**config.mk**
```make
export PLATFORM = ihp-sg13g2
export DESIGN_NAME = farbborg_scan_flat
export DESIGN_NICKNAME = d
export VERILOG_FILES = /design/src/rtl/farbborg_pkg.sv /design/src/rtl/farbborg_scan_if.sv /design/src/rtl/farbborg_byte_fetch.sv /design/src/rtl/farbborg_scan.sv /design/src/flat_wrapper.sv
export SDC_FILE = /design/constraint.sdc
export NUM_CORES = 1
export LEC_CHECK = 0
export ABC_AREA = 1
export BUFFER_PORTS_ARGS = -buffer_cell sg13g2_buf_4
export CELL_PAD_IN_SITES_DETAIL_PLACEMENT = 1
export CELL_PAD_IN_SITES_GLOBAL_PLACEMENT = 1
export CORE_UTILIZATION = 41
export CTS_CLUSTER_SIZE = 7
export DETAILED_ROUTE_END_ITERATION = 7
export GPL_TIMING_DRIVEN = 0
export PLACE_DENSITY = 0.8
export SYNTH_ARGS = -nofsm -noshare
export SYNTH_HDL_FRONTEND = slang
export SYNTH_SLANG_ARGS = --single-unit
```
**constraint.sdc**
```tcl
create_clock -name clk -period 1.35 [get_ports clk]
set_input_delay 0.135 -clock clk [delete_from_list [all_inputs] [get_ports clk]]
set_output_delay 0.135 -clock clk [all_outputs]
set_load 0.01 [all_outputs]
```
**src/rtl/farbborg_pkg.sv**
```systemverilog
// Shared types and constants for the farbborg LED-cube scan engine.
package farbborg_pkg;

    typedef enum logic [2:0] {
        IDLE,
        PSH_SETUP,
        PSH_CLK,
        FETCH,
        LSETUP,
        LCLK
    } state_t;

    localparam int PLANES_DEF      = 5;
    localparam int NUM_LATCHES_DEF = 10;
    localparam int PWM_STEPS_DEF   = 256;
    localparam int ADR_W_DEF       = 9;

    // Eight reads plus one trailing cycle to capture the last read's data.
    localparam int FETCH_LEN    = 9;
    localparam int CH_PER_PLANE = NUM_LATCHES_DEF * 8;

    // Width of a counter or address spanning n values; never zero.
    function automatic int cnt_w(input int n);
        return (n <= 1) ? 1 : $clog2(n);
    endfunction

endpackage

```
**src/rtl/farbborg_scan_if.sv**
```systemverilog
// Frame-buffer read port between the scan engine and the wb_farbborg buffer.
interface farbborg_scan_if #(
    parameter int ADR_W = 9
) ();
    // Handshake: mem_dat carries the byte at mem_adr exactly one cycle after
    // a cycle with mem_rd=1; there is no stall, the buffer always answers.
    logic             mem_rd;
    logic [ADR_W-1:0] mem_adr;
    logic [7:0]       mem_dat;

    modport master (output mem_rd, output mem_adr, input mem_dat);
    modport slave  (input mem_rd, input mem_adr, output mem_dat);
endinterface

```
**src/rtl/farbborg_byte_fetch.sv**
```systemverilog
// Reads eight consecutive brightness bytes and turns them into one 8-bit
// latch word by comparing each against the current PWM step.
module farbborg_byte_fetch
    import farbborg_pkg::*;
#(
    parameter int ADR_W = ADR_W_DEF
) (
    input  logic             clk,
    input  logic             rst_n,
    input  logic             start,
    input  logic [ADR_W-1:0] base,
    input  logic [7:0]       step,
    farbborg_scan_if.master  mem,
    output logic             done,
    output logic [7:0]       fetched
);

    localparam logic [3:0] LAST = 4'(FETCH_LEN - 1);

    logic       busy;
    logic [3:0] idx;
    logic [7:0] acc;
    logic       hit;

    // start is a one-cycle request issued the cycle before the first read;
    // done is high for the single cycle in which fetched is complete.
    assign hit  = mem.mem_dat > step;
    assign done = busy && (idx == LAST);

    // Bit 7 arrives in the done cycle, so it bypasses the accumulator.
    always_comb begin
        fetched    = acc;
        fetched[7] = hit;
    end

    always_ff @(posedge clk or negedge rst_n) begin
        if (!rst_n) begin
            busy        <= 1'b0;
            idx         <= '0;
            acc         <= '0;
            mem.mem_rd  <= 1'b0;
            mem.mem_adr <= '0;
        end else if (start) begin
            busy        <= 1'b1;
            idx         <= '0;
            acc         <= '0;
            mem.mem_rd  <= 1'b1;
            mem.mem_adr <= base;
        end else if (busy) begin
            if (idx != '0) begin
                acc[3'(idx - 4'd1)] <= hit;
            end
            idx         <= done ? '0 : idx + 4'd1;
            busy        <= !done;
            mem.mem_rd  <= (idx < 4'd7);
            mem.mem_adr <= (idx < 4'd7) ? mem.mem_adr + ADR_W'(1) : '0;
        end
    end

endmodule

```
**src/rtl/farbborg_scan.sv**
```systemverilog
// LED-cube scan engine: walks planes, PWM steps and latch groups, loading
// the column latches and stepping the plane shift register.
module farbborg_scan
    import farbborg_pkg::*;
#(
    parameter int PLANES      = PLANES_DEF,
    parameter int NUM_LATCHES = NUM_LATCHES_DEF,
    parameter int PWM_STEPS   = PWM_STEPS_DEF,
    parameter int ADR_W       = ADR_W_DEF
) (
    input  logic            clk,
    input  logic            reset_n,
    input  logic            enable,
    farbborg_scan_if.master mem,
    output logic            lsr_clr,
    output logic            lsr_d,
    output logic            lsr_c,
    output logic [7:0]      latch_data,
    output logic            psr_d,
    output logic            psr_c,
    output logic            frame_done,
    output state_t          dbg_state
);

    localparam int PL_W = cnt_w(PLANES);
    localparam int GR_W = cnt_w(NUM_LATCHES);
    localparam int ST_W = cnt_w(PWM_STEPS);
    localparam int CH   = NUM_LATCHES * 8;

    localparam logic [PL_W-1:0] PLANE_LAST = PL_W'(PLANES - 1);
    localparam logic [GR_W-1:0] GROUP_LAST = GR_W'(NUM_LATCHES - 1);
    localparam logic [ST_W-1:0] STEP_LAST  = ST_W'(PWM_STEPS - 1);

    state_t            state, state_nx;
    logic [PL_W-1:0]   plane, plane_nx;
    logic [GR_W-1:0]   group, group_nx;
    logic [ST_W-1:0]   step, step_nx;
    logic              lsr_clr_nx, lsr_d_nx, lsr_c_nx, psr_d_nx, psr_c_nx, frame_done_nx;
    logic [7:0]        latch_data_nx;
    logic              fetch_start, fetch_done;
    logic [7:0]        fetch_byte;
    logic [ADR_W-1:0]  fetch_base;

    // Base follows the next-cycle counters because start precedes FETCH.
    assign fetch_base = ADR_W'(int'(plane_nx) * CH + int'(group_nx) * 8);
    assign dbg_state  = state;

    farbborg_byte_fetch #(.ADR_W(ADR_W)) u_fetch (
        .clk     (clk),
        .rst_n   (reset_n),
        .start   (fetch_start),
        .base    (fetch_base),
        .step    (8'(step)),
        .mem     (mem),
        .done    (fetch_done),
        .fetched (fetch_byte)
    );

    always_comb begin
        state_nx      = state;
        plane_nx      = plane;
        group_nx      = group;
        step_nx       = step;
        lsr_clr_nx    = lsr_clr;
        lsr_d_nx      = lsr_d;
        latch_data_nx = latch_data;
        psr_d_nx      = psr_d;
        lsr_c_nx      = 1'b0;
        psr_c_nx      = 1'b0;
        frame_done_nx = 1'b0;
        fetch_start   = 1'b0;
        case (state)
            IDLE: begin
                lsr_clr_nx    = 1'b1;
                lsr_d_nx      = 1'b0;
                latch_data_nx = '0;
                psr_d_nx      = 1'b0;
                if (enable) begin
                    state_nx = PSH_SETUP;
                    psr_d_nx = (plane == '0);
                end
            end
            PSH_SETUP: begin
                state_nx = PSH_CLK;
                psr_c_nx = 1'b1;
            end
            PSH_CLK: begin
                state_nx    = FETCH;
                lsr_clr_nx  = 1'b0;
                psr_d_nx    = 1'b0;
                fetch_start = 1'b1;
            end
            FETCH: begin
                if (fetch_done) begin
                    state_nx      = LSETUP;
                    latch_data_nx = fetch_byte;
                    lsr_d_nx      = (group == '0);
                end
            end
            LSETUP: begin
                state_nx = LCLK;
                lsr_c_nx = 1'b1;
            end
            LCLK: begin
                if (group != GROUP_LAST) begin
                    group_nx    = group + GR_W'(1);
                    state_nx    = FETCH;
                    fetch_start = 1'b1;
                end else if (step != STEP_LAST) begin
                    group_nx    = '0;
                    step_nx     = step + ST_W'(1);
                    state_nx    = FETCH;
                    fetch_start = 1'b1;
                end else begin
                    group_nx   = '0;
                    step_nx    = '0;
                    lsr_clr_nx = 1'b1;
                    if (plane == PLANE_LAST) begin
                        plane_nx      = '0;
                        frame_done_nx = 1'b1;
                    end else begin
                        plane_nx = plane + PL_W'(1);
                    end
                    // enable only takes effect here, so planes are never cut short.
                    if (enable) begin
                        state_nx = PSH_SETUP;
                        psr_d_nx = (plane_nx == '0);
                    end else begin
                        state_nx      = IDLE;
                        lsr_d_nx      = 1'b0;
                        latch_data_nx = '0;
                    end
                end
            end
            default: state_nx = IDLE;
        endcase
    end

    always_ff @(posedge clk or negedge reset_n) begin
        if (!reset_n) begin
            state      <= IDLE;
            plane      <= '0;
            group      <= '0;
            step       <= '0;
            lsr_clr    <= 1'b1;
            lsr_d      <= 1'b0;
            lsr_c      <= 1'b0;
            latch_data <= '0;
            psr_d      <= 1'b0;
            psr_c      <= 1'b0;
            frame_done <= 1'b0;
        end else begin
            state      <= state_nx;
            plane      <= plane_nx;
            group      <= group_nx;
            step       <= step_nx;
            lsr_clr    <= lsr_clr_nx;
            lsr_d      <= lsr_d_nx;
            lsr_c      <= lsr_c_nx;
            latch_data <= latch_data_nx;
            psr_d      <= psr_d_nx;
            psr_c      <= psr_c_nx;
            frame_done <= frame_done_nx;
        end
    end

endmodule

```
**src/flat_wrapper.sv**
```systemverilog
// flat-port wrapper written by rule: the top's interface ports become plain ports
module farbborg_scan_flat import farbborg_pkg::*;
#(
    parameter int PLANES      = PLANES_DEF,
    parameter int NUM_LATCHES = NUM_LATCHES_DEF,
    parameter int PWM_STEPS   = PWM_STEPS_DEF,
    parameter int ADR_W       = ADR_W_DEF
)
  (clk, reset_n, enable, lsr_clr, lsr_d, lsr_c, latch_data, psr_d, psr_c, frame_done, dbg_state, mem_mem_rd, mem_mem_adr, mem_mem_dat);
  farbborg_scan_if #(.ADR_W(ADR_W)) mem_i ();
  input  logic clk;
  input  logic reset_n;
  input  logic enable;
  output logic lsr_clr;
  output logic lsr_d;
  output logic lsr_c;
  output logic [7:0] latch_data;
  output logic psr_d;
  output logic psr_c;
  output logic frame_done;
  output state_t dbg_state;
  output wire logic [$bits(mem_i.mem_rd)-1:0] mem_mem_rd;
  output wire logic [$bits(mem_i.mem_adr)-1:0] mem_mem_adr;
  input wire logic [$bits(mem_i.mem_dat)-1:0] mem_mem_dat;
  assign mem_mem_rd = mem_i.mem_rd;
  assign mem_mem_adr = mem_i.mem_adr;
  assign mem_i.mem_dat = mem_mem_dat;
  farbborg_scan #(.PLANES(PLANES), .NUM_LATCHES(NUM_LATCHES), .PWM_STEPS(PWM_STEPS), .ADR_W(ADR_W)) u_core (.clk(clk), .reset_n(reset_n), .enable(enable), .mem(mem_i), .lsr_clr(lsr_clr), .lsr_d(lsr_d), .lsr_c(lsr_c), .latch_data(latch_data), .psr_d(psr_d), .psr_c(psr_c), .frame_done(frame_done), .dbg_state(dbg_state));
endmodule
```
==> results of run 1 <==
## cell families (layout without fill, tap and decap cells)
kind of cell / count (synthesis) / after routing
buf+inv: 71 / 200
xor+xnor: 17 / 17
compound gates: 62 / 62
simple gates: 158 / 158
flops: 54 / 54
mux: 1 / 1
## worst min-delay path, cell delays in order
cell and delay, ns:
buf_4 0.07, nor2_1 0.06, a21oi_1 0.06
## metal layers
metal   GRT usage (%)  vias to the layer above  wire (µm)
Metal1              -                     1460          -
Metal2           20.8                     1355       7410
Metal3           11.1                      104       5010
Metal4         0.0630                        4        777
Metal5              0                        -         43
## what timing repair did
item | CTS | global route
pin swaps | 22 | 22
gates cloned | 0 | 0
hold buffers | 0 | 0
setup buffers | 54 | 18
setup endpoints to repair | 31 | 33
hold endpoints to repair | 0 | 0
gates resized for setup | 51 | 61
## registers in the layout (all words and copies together), names as in the netlist
| register | flops |
|---|---|
| u_core.u_fetch.acc | 7 |
| u_core.dbg_state | 3 |
| u_core.psr_d | 1 |
| u_core.lsr_d | 1 |
| u_core.frame_done | 1 |
| u_core.lsr_clr | 1 |
| u_core.step | 8 |
| u_core.lsr_c | 1 |
| u_core.u_fetch.mem.mem_rd | 1 |
| u_core.u_fetch.idx | 4 |
| u_core.plane | 3 |
| u_core.u_fetch.busy | 1 |
| u_core.group | 4 |
| u_core.latch_data | 8 |
| u_core.u_fetch.mem.mem_adr | 9 |
| u_core.psr_c | 1 |
## cell usage in the layout, fill, tap and decap left out, types with 3 or more instances in the layout
cell type / count
a21oi_2: 15
nand3_1: 17
nor2b_1: 8
buf_1: 53
inv_1: 56
buf_4: 49
nand2_1: 31
nor3_2: 5
a22oi_1: 9
dfrbpq_1: 40
dfrbpq_2: 14
buf_16: 3
inv_2: 8
nand2_2: 28
nand2b_1: 3
nor2_2: 11
xnor2_1: 16
nor2b_2: 7
a21oi_1: 12
nor2_1: 34
o21ai_1: 25
nand4_1: 7
inv_4: 4
nor3_1: 4
buf_8: 8
buf_2: 18
## cell type report
cell class	instances	share of cell area, %
clock buffer	14	2.36
buffer	4	1.44
multi-input combinational	238	33.9
inverter	67	5.85
clock inverter	2	0.154
sequential	54	37.7
timing repair buffer	113	18.6
## worst min-delay path by stage
| stage | end | cells past startpoint |
|---|---|---|
| global placement | u_core.latch_data[5] | 2 |
| detailed placement | u_core.latch_data[4] | 2 |
| finish | u_core.dbg_state[0] | 3 |
| CTS | u_core.dbg_state[0] | 3 |
| global route | u_core.dbg_state[0] | 3 |
| floorplan | u_core.frame_done | 0 |
## power by group
part / total [mW] / switching, mW / internal (mW)
Combinational: 2.18 / 1.11 / 1.06
Clock: 0.678 / 0.385 / 0.293
Sequential: 2.94 / 0.207 / 2.74
Total: 5.80 / 1.70 / 4.09
==> flow_summary.ini, run 1 <==
[drt]
drc = 0
viasPerCell = 5.94
drtIter0Drc = 262
postRouteAntennaNets = 0
vias = 2923
first_pass_iters = 4
routed_wl_um = 13200
wl_per_cell_um = 26.9

[timing]
setup_slack_ns = -0.471
finClkSkew_ns = 0.0155
setup_viol = 29
period_share_pct = 135
fin_tns_setup_ns = -4.08
min_period_ns = 1.82
rsz0062_at_grt = yes
maxSlewViolCount = 0
hold_slack_ns = 0.162
fmax_ghz = 0.549
hold_violations = 0
worst_pin_slew_ns = 0.248
slew_headroom_pct = 90.1
fanout_violations = 0

[die]
initial_utilization_pct = 42.6
ios = 38
rows = 29
die_w_um = 148
fp.dieH_um = 148
die_area_um2 = 22000
core_region_area_um2 = 12400
tap_cells = 0

[synth]
syn_area_per_cell_um2 = 14.5
synth.cell_area_um2 = 5270
synth_top_cell_area_share_pct = 50.2
netlist-cell-type-count = 29
synth_xor_area_share_pct = 4.68
synth_nets = 374
syn_inst = 363
synth_compound_area_share_pct = 11.4
synth-seq-cells = 54
synth_comb_area_leader = simple AND/OR/NAND/NOR gates
synthTopCellsByArea = dfrbpq_1 50%, nand2_1 6.5%, inv_1 6.3%
synthMuxAreaShare_pct = 0.344
synth_top_cell_by_area = dfrbpq_1
synth_commonest_cells = 61 x inv_1, 54 x dfrbpq_1, 47 x nand2_1
ys_seq_area_share_pct = 50.2
synth.most_common_cell = inv_1
ys.flop_type = dfrbpq_1
yosys_warnings = 1
yosys.area_share.simple_pct = 25.3

[hold_path]
min_from = enable
hp-class = in2reg

[critical_path]
crit_end = u_core.u_fetch.mem.mem_adr[8]
crit_fanout = 3
crit_slowest_cell = nand3_1
path_depth = 15
cp_data_required_time_ns = 1.46
crit_type = reg2reg
reg2reg_to = u_core.u_fetch.mem.mem_adr[8]
cp_common_cell = nand2_2
start_kind = register
cp_top_family = simple AND/OR/NAND/NOR gates
rr_worst_depth = 15
max_stage_delay_ns = 0.21
critPathCaptureType = register
crit_chain = inv_4, nand3_1, buf_8, buf_16, nor2b_2, nor2_2, nor3_2, nand3_1, o21ai_1, a21oi_2, inv_2, nand2_2, nand2_2, nand2_2, a21oi_2
critPathBufInv = 4
rr_startpoint = u_core.dbg_state[1]
crit_arrival_ns = 1.93
timing.critical_path.from = u_core.dbg_state[1]
rrSetupSlack_ns = -0.47

[placement]
dp_cells = 413
gp_congestion = 0.475
dpl-instance-area_um2 = 5910
pre_cts_slack_ns = -0.499
port-buffer-count = 37
place_hpwl_um = 8070

[cells_and_area]
areaGrowthSynthToFinish_pct = 34.3
diodes = 0
multi_input_area_um2 = 2400
fillers = 850
final-seq-area_um2 = 2670
nNetsFinal = 498
drive_gt1_share_pct = 34.8
final_area_um2 = 7080
stdcell_count = 492
final_core_util_pct = 57.2

[clock_network]
clock_sinks = 54
insertion_delay_ns = 0.24
tritoncts = done
clk_pin_slew_worst_paths_ns = 0.05
clockRootBuffer = buf_4
cts_max_level = 3
numCtsBuffers = 9
cts_max_path_buffers = 2

[power_and_ir_drop]
ir_drop_mv = 10.7
p_total_mw = 5.80
p_leak_nw = 324
power_density_nw_per_um2 = 819

[run_status]
violations = setup timing
run_status = finished, violations left

[grt]
grt_pass1_wl_um = 19300
grt_max_degree = 9
grt_overflow = 0
grtUsageTotal_pct = 7.70
grt_pass1_vias = 2861
antenna_found_initial = 0

[job]
max_cap_violations = 0
Note: power is estimated with default switching activity, not from simulation.
==> run 2: changes to the inputs <==
--- a/config.mk
+++ b/config.mk
@@ -5,11 +5,11 @@
 export SDC_FILE = /design/constraint.sdc
 export NUM_CORES = 1
 export LEC_CHECK = 0
-export ABC_AREA = 1
+export ABC_AREA = 0
 export BUFFER_PORTS_ARGS = -buffer_cell sg13g2_buf_4
 export CELL_PAD_IN_SITES_DETAIL_PLACEMENT = 1
 export CELL_PAD_IN_SITES_GLOBAL_PLACEMENT = 1
-export CORE_UTILIZATION = 41
+export CORE_UTILIZATION = 42
 export CTS_CLUSTER_SIZE = 7
 export DETAILED_ROUTE_END_ITERATION = 7
 export GPL_TIMING_DRIVEN = 0
==> flow_summary.ini, run 2 <==
[critical_path]
rrSetupSlack_ns = -0.33
start_kind = register
crit_end = u_core.u_fetch.mem.mem_adr[7]
max_stage_delay_ns = 0.21
crit_arrival_ns = 1.77
reg2reg_to = u_core.u_fetch.mem.mem_adr[7]
crit_chain = buf_8, nand3b_1, buf_4, or3_1, buf_1, o21ai_1, and3_2, inv_4, o21ai_1, a221oi_1, a221oi_1
crit_fanout = 7
rr_worst_depth = 11
crit_type = reg2reg
critPathCaptureType = register
path_depth = 11
crit_slowest_cell = dfrbpq_2
timing.critical_path.from = u_core.dbg_state[2]
rr_startpoint = u_core.dbg_state[2]
cp_data_required_time_ns = 1.44
critPathBufInv = 4
cp_top_family = compound AO/OA/AOI/OAI gates

[die]
rows = 30
tap_cells = 0
die_area_um2 = 22500
core_region_area_um2 = 13000
fp.dieH_um = 150
die_w_um = 150
ios = 38
initial_utilization_pct = 42.7

[clock_network]
numCtsBuffers = 9
clk_pin_slew_worst_paths_ns = 0.05
clock_sinks = 54
clockRootBuffer = buf_4
insertion_delay_ns = 0.24
tritoncts = done
cts_max_path_buffers = 2
cts_max_level = 3

[synth]
synth_nets = 373
ys_seq_area_share_pct = 47.6
synth-seq-cells = 54
netlist-cell-type-count = 29
synth_top_cell_by_area = dfrbpq_1
synth_comb_area_leader = simple AND/OR/NAND/NOR gates
synth_top_cell_area_share_pct = 47.6
synthTopCellsByArea = dfrbpq_1 48%, o21ai_1 6.0%, nor2_1 5.1%
synthMuxAreaShare_pct = 0.685
syn_inst = 362
synth_compound_area_share_pct = 17.2
ys.flop_type = dfrbpq_1
syn_area_per_cell_um2 = 15.4
synth_commonest_cells = 54 x dfrbpq_1, 39 x nor2_1, 37 x o21ai_1
yosys_warnings = 1
synth.most_common_cell = dfrbpq_1
yosys.area_share.simple_pct = 24.4
synth_xor_area_share_pct = 4.18
synth.cell_area_um2 = 5560

[cells_and_area]
final_cell_mix = 87 x buf_1, 47 x buf_4, 41 x dfrbpq_1, 37 x o21ai_1, 30 x inv_1
multi_input_area_um2 = 2740
largest-register = u_core.u_fetch.mem.mem_adr
diodes = 0
final-seq-area_um2 = 2670
largest_reg_flops = 9
final_core_util_pct = 58.5
final_common_cell = buf_1
fillers = 872
areaGrowthSynthToFinish_pct = 36.8
reg_top3 = u_core.u_fetch.mem.mem_adr (9), u_core.latch_data (8), u_core.step (8)
drive_gt1_share_pct = 25.1
nNetsFinal = 527

[power_and_ir_drop]
p_leak_nw = 335
p_total_mw = 2.79
power_density_nw_per_um2 = 367
ir_drop_mv = 5.15

[timing]
setup_viol = 38
period_share_pct = 125
fanout_violations = 0
fin_tns_setup_ns = -5.94
hold_slack_ns = 0.121
finClkSkew_ns = 0.0152
maxSlewViolCount = 0
setup_slack_ns = -0.331
rsz0062_at_grt = yes
min_period_ns = 1.68
slew_headroom_pct = 88.9
hold_violations = 0
fmax_ghz = 0.595
worst_pin_slew_ns = 0.279

[placement]
port-buffer-count = 37
place_hpwl_um = 9000
gp_congestion = 0.444

[drt]
routed_wl_um = 15200
postRouteAntennaNets = 0
metal2_length_um = 8660
metal4_length_um = 580
dr_wl_metal3_um = 5920
vias = 3290
viasPerCell = 6.31
wl_per_cell_um = 29.1
drtIter0Drc = 170
first_pass_iters = 4
drc = 0

[grt]
grt_pass1_wl_um = 20500
grt_overflow = 0
grtUsageTotal_pct = 7.89
grt_max_degree = 9
grt_pass1_vias = 3101
antenna_found_initial = 0

[run_status]
violations = setup timing
run_status = finished, violations left

[job]
max_cap_violations = 0

[hold_path]
hp-class = in2reg
-- run 2: timing repair --
| action | in CTS | in global routing |
|---|---|---|
| hold buffers | 0 | 0 |
| setup buffers | 43 | 52 |
| setup endpoints to repair | 44 | 45 |
| pin swaps | 22 | 28 |
| gates resized for setup | 64 | 44 |
-- run 2: how the worst min path moves through the flow --
stage | start | to | slack, ns | cells after the start
2_1_floorplan | reset_n | u_core.dbg_state[0] | 0.23 | 0
3_3_place_gp | u_core.lsr_d | u_core.lsr_d | 0.28 | 2
3_5_place_dp | u_core.lsr_d | u_core.lsr_d | 0.29 | 2
4_1_cts | enable | u_core.psr_d | 0.1 | 3
5_1_grt | enable | u_core.psr_d | 0.13 | 3
6_report | enable | u_core.psr_d | 0.12 | 3
-- run 2: routing by layer --
layer | track usage, % | part of all wire [%]
Metal2 | 20.9 | 57
Metal4 | 0.0409 | 3.8
Metal5 | 0 | 0
Metal3 | 11.7 | 39
-- run 2: final cells by class --
type | instances | share of cell area, %
Multi-Input combinational cell | 263 | 36.0
Sequential cell | 54 | 35.1
Timing Repair Buffer | 146 | 22.4
Inverter | 30 | 2.39
Clock buffer | 14 | 2.19
Buffer | 12 | 1.74
Clock inverter | 2 | 0.143
-- run 2: through the flow --
stage / area, µm² / setup WS [ns] / cells
after floorplan: 5590 / -0.144 / 362
after global placement: 6130 / -0.413 / 399
after detailed placement: 6290 / -0.787 / 421
after CTS: 7130 / -0.411 / 478
after global routing: 7610 / -0.469 / 521
final: 7610 / -0.331 / 521
-- run 2: logic make-up after synthesis --
group	count (synthesis)
flops	54
mux	1
xor+xnor	16
buf+inv	45
simple gates	153
compound gates	93
-- run 2: tightest hold or removal path, delay by kind of cell --
family	cells	cell delay, ns
AO/OA/AOI/OAI	2	0.11
buffers and inverters	1	0.07
-- run 2: power breakdown --
group          switching, mW  internal (mW)
combinational         0.0356         0.0226
sequential          0.000335           2.07
clock                  0.371          0.293
total                  0.407           2.39
==> run 3: changes to the inputs <==
--- a/config.mk
+++ b/config.mk
@@ -7,13 +7,13 @@
 export LEC_CHECK = 0
 export ABC_AREA = 0
 export BUFFER_PORTS_ARGS = -buffer_cell sg13g2_buf_4
-export CELL_PAD_IN_SITES_DETAIL_PLACEMENT = 1
+export CELL_PAD_IN_SITES_DETAIL_PLACEMENT = 0
 export CELL_PAD_IN_SITES_GLOBAL_PLACEMENT = 1
 export CORE_UTILIZATION = 42
 export CTS_CLUSTER_SIZE = 7
 export DETAILED_ROUTE_END_ITERATION = 7
 export GPL_TIMING_DRIVEN = 0
-export PLACE_DENSITY = 0.8
+export PLACE_DENSITY = 0.74
 export SYNTH_ARGS = -nofsm -noshare
 export SYNTH_HDL_FRONTEND = slang
 export SYNTH_SLANG_ARGS = --single-unit
==> flow_summary.ini, run 3 (synthesis gave the netlist of run 2 again) <==
[hold_path]
min_from = enable
min_path_cells = 3
worstHoldEndpoint = u_core.psr_d
hp-class = in2reg

[die]
core_region_area_um2 = 13000
ios = 38
rows = 30
initial_utilization_pct = 42.7
fp.dieH_um = 150
tap_cells = 0
die_area_um2 = 22500
die_w_um = 150

[placement]
place_hpwl_um = 8100
port-buffer-count = 37
gp_congestion = 0.477
pre_cts_slack_ns = -0.717
dp_cells = 422
dpl-instance-area_um2 = 6300

[critical_path]
crit_type = reg2reg
max_stage_delay_ns = 0.21
reg2reg_to = u_core.u_fetch.mem.mem_adr[7]
crit_slowest_cell = dfrbpq_2
cp_data_required_time_ns = 1.44
cp_common_cell = a221oi_1
critPathCaptureType = register
rrSetupSlack_ns = -0.36
rr_worst_depth = 13
crit_arrival_ns = 1.80
crit_chain = buf_8, nand3b_1, buf_4, buf_8, buf_2, buf_16, nor2_2, a221oi_1, buf_2, a21o_1, nor4_2, a221oi_1, a221oi_1
rr_startpoint = u_core.dbg_state[2]
start_kind = register
crit_fanout = 7

[grt]
antenna_found_initial = 0
grtUsageTotal_pct = 7.42
use_metal3_pct = 12.0
grt_overflow = 0
grt_max_degree = 9
grt_pass1_vias = 3089
grtUsagemetal2_pct = 18.3
grt_pass1_wl_um = 19200
grtUsagemetal4_pct = 0.143
busiest_layer = Metal2

[timing]
min_period_ns = 1.71
finClkSkew_ns = 0.0101
setup_viol = 27
worst_pin_slew_ns = 0.277
maxSlewViolCount = 0
fin_tns_setup_ns = -2.68
fmax_ghz = 0.583
rsz0062_at_grt = yes
fanout_violations = 0
hold_slack_ns = 0.109
period_share_pct = 127
slew_headroom_pct = 89.0
hold_violations = 0
setup_slack_ns = -0.364

[cells_and_area]
nNetsFinal = 503
final_core_util_pct = 56.3
final_area_um2 = 7320
largest-register = u_core.u_fetch.mem.mem_adr
stdcell_count = 497
final_cell_mix = 69 x buf_1, 49 x buf_4, 41 x dfrbpq_1, 37 x o21ai_1, 35 x nor2_1
drive_gt1_share_pct = 22.7
reg_top3 = u_core.u_fetch.mem.mem_adr (9), u_core.latch_data (8), u_core.step (8)
areaGrowthSynthToFinish_pct = 31.7
largest_reg_flops = 9
final_common_cell = buf_1
diodes = 0

[power_and_ir_drop]
power_density_nw_per_um2 = 379
p_total_mw = 2.78
p_int_mw = 2.39
p_sw_uw = 392
p_comb_share_pct = 2.0
p_leak_nw = 403
switching_share_pct = 14.1
p_clk_share_pct = 23.4
seq_power_share_pct = 74.5
ir_drop_mv = 8.67

[clock_network]
cts_hold_buf = 0
clock_sinks = 54
numCtsBuffers = 9
tritoncts = done
clk_pin_slew_worst_paths_ns = 0.06
insertion_delay_ns = 0.23
cts_max_level = 3
clockRootBuffer = buf_4
cts_max_path_buffers = 2

[drt]
postRouteAntennaNets = 0
vias = 3017
drc = 0
viasPerCell = 6.07
first_pass_iters = 4
routed_wl_um = 12000
drtIter0Drc = 188
wl_per_cell_um = 24.1

[run_status]
violations = setup timing
run_status = finished, violations left

[job]
max_cap_violations = 0
==> run 3: timing repair <==
action                     4_1_cts  5_1_grt
pin swaps                       15       15
setup buffers                   54       15
gates resized for setup         51       32
setup endpoints to repair       45       46
==> run 3: worst max-delay path, delay by kind of cell, from the launching register on <==
kind | cells | cell delay (ns)
buffers and inverters | 6 | 0.54
AOI/OAI and AO/OA | 4 | 0.48
and+or+nand+nor | 3 | 0.35
DFF | 1 | 0.21
==> run 3: how the worst max path moves through the flow <==
stage | start | end | slack (ns) | cells after the start
after global placement | u_core.dbg_state[2] | u_core.u_fetch.mem.mem_adr[7] | -0.39 | 7
after detailed placement | u_core.dbg_state[1] | u_core.u_fetch.mem.mem_adr[8] | -0.72 | 15
after global routing | u_core.dbg_state[2] | u_core.u_fetch.mem.mem_adr[7] | -0.42 | 13
after floorplan | u_core.dbg_state[1] | u_core.u_fetch.mem.mem_adr[8] | -0.14 | 12
final | u_core.dbg_state[2] | u_core.u_fetch.mem.mem_adr[7] | -0.36 | 13
after CTS | u_core.dbg_state[1] | u_core.u_fetch.mem.mem_adr[8] | -0.39 | 14
==> run 3: final cells by class <==
class | count | area [µm²]
sequential | 54 | 2670
clock buffer | 14 | 167
fill | 727 | 5680
buffer | 11 | 129
inverter | 30 | 181
clock inverter | 2 | 10.9
multi-input combinational | 263 | 2690
timing repair buffer | 123 | 1480
==> run 3: power groups by stage <==
stage                     clock network, mW  logic [mW]  registers (mW)
after detailed placement                  0      0.0571            2.10
after floorplan                           0     0.00818            2.10
after global placement                    0      0.0483            2.10
final                                 0.651      0.0568            2.07
after global routing                  0.725      0.0636            2.07
after CTS                             0.672      0.0581            2.07
==> run 3: routing by layer <==
metal	vias to the layer above	part of all wire [%]	wire, µm
Metal5	-	0.11	13
Metal4	2	3.2	378
Metal3	79	44	5310
Metal2	1350	52	6270
Metal1	1586	-	-
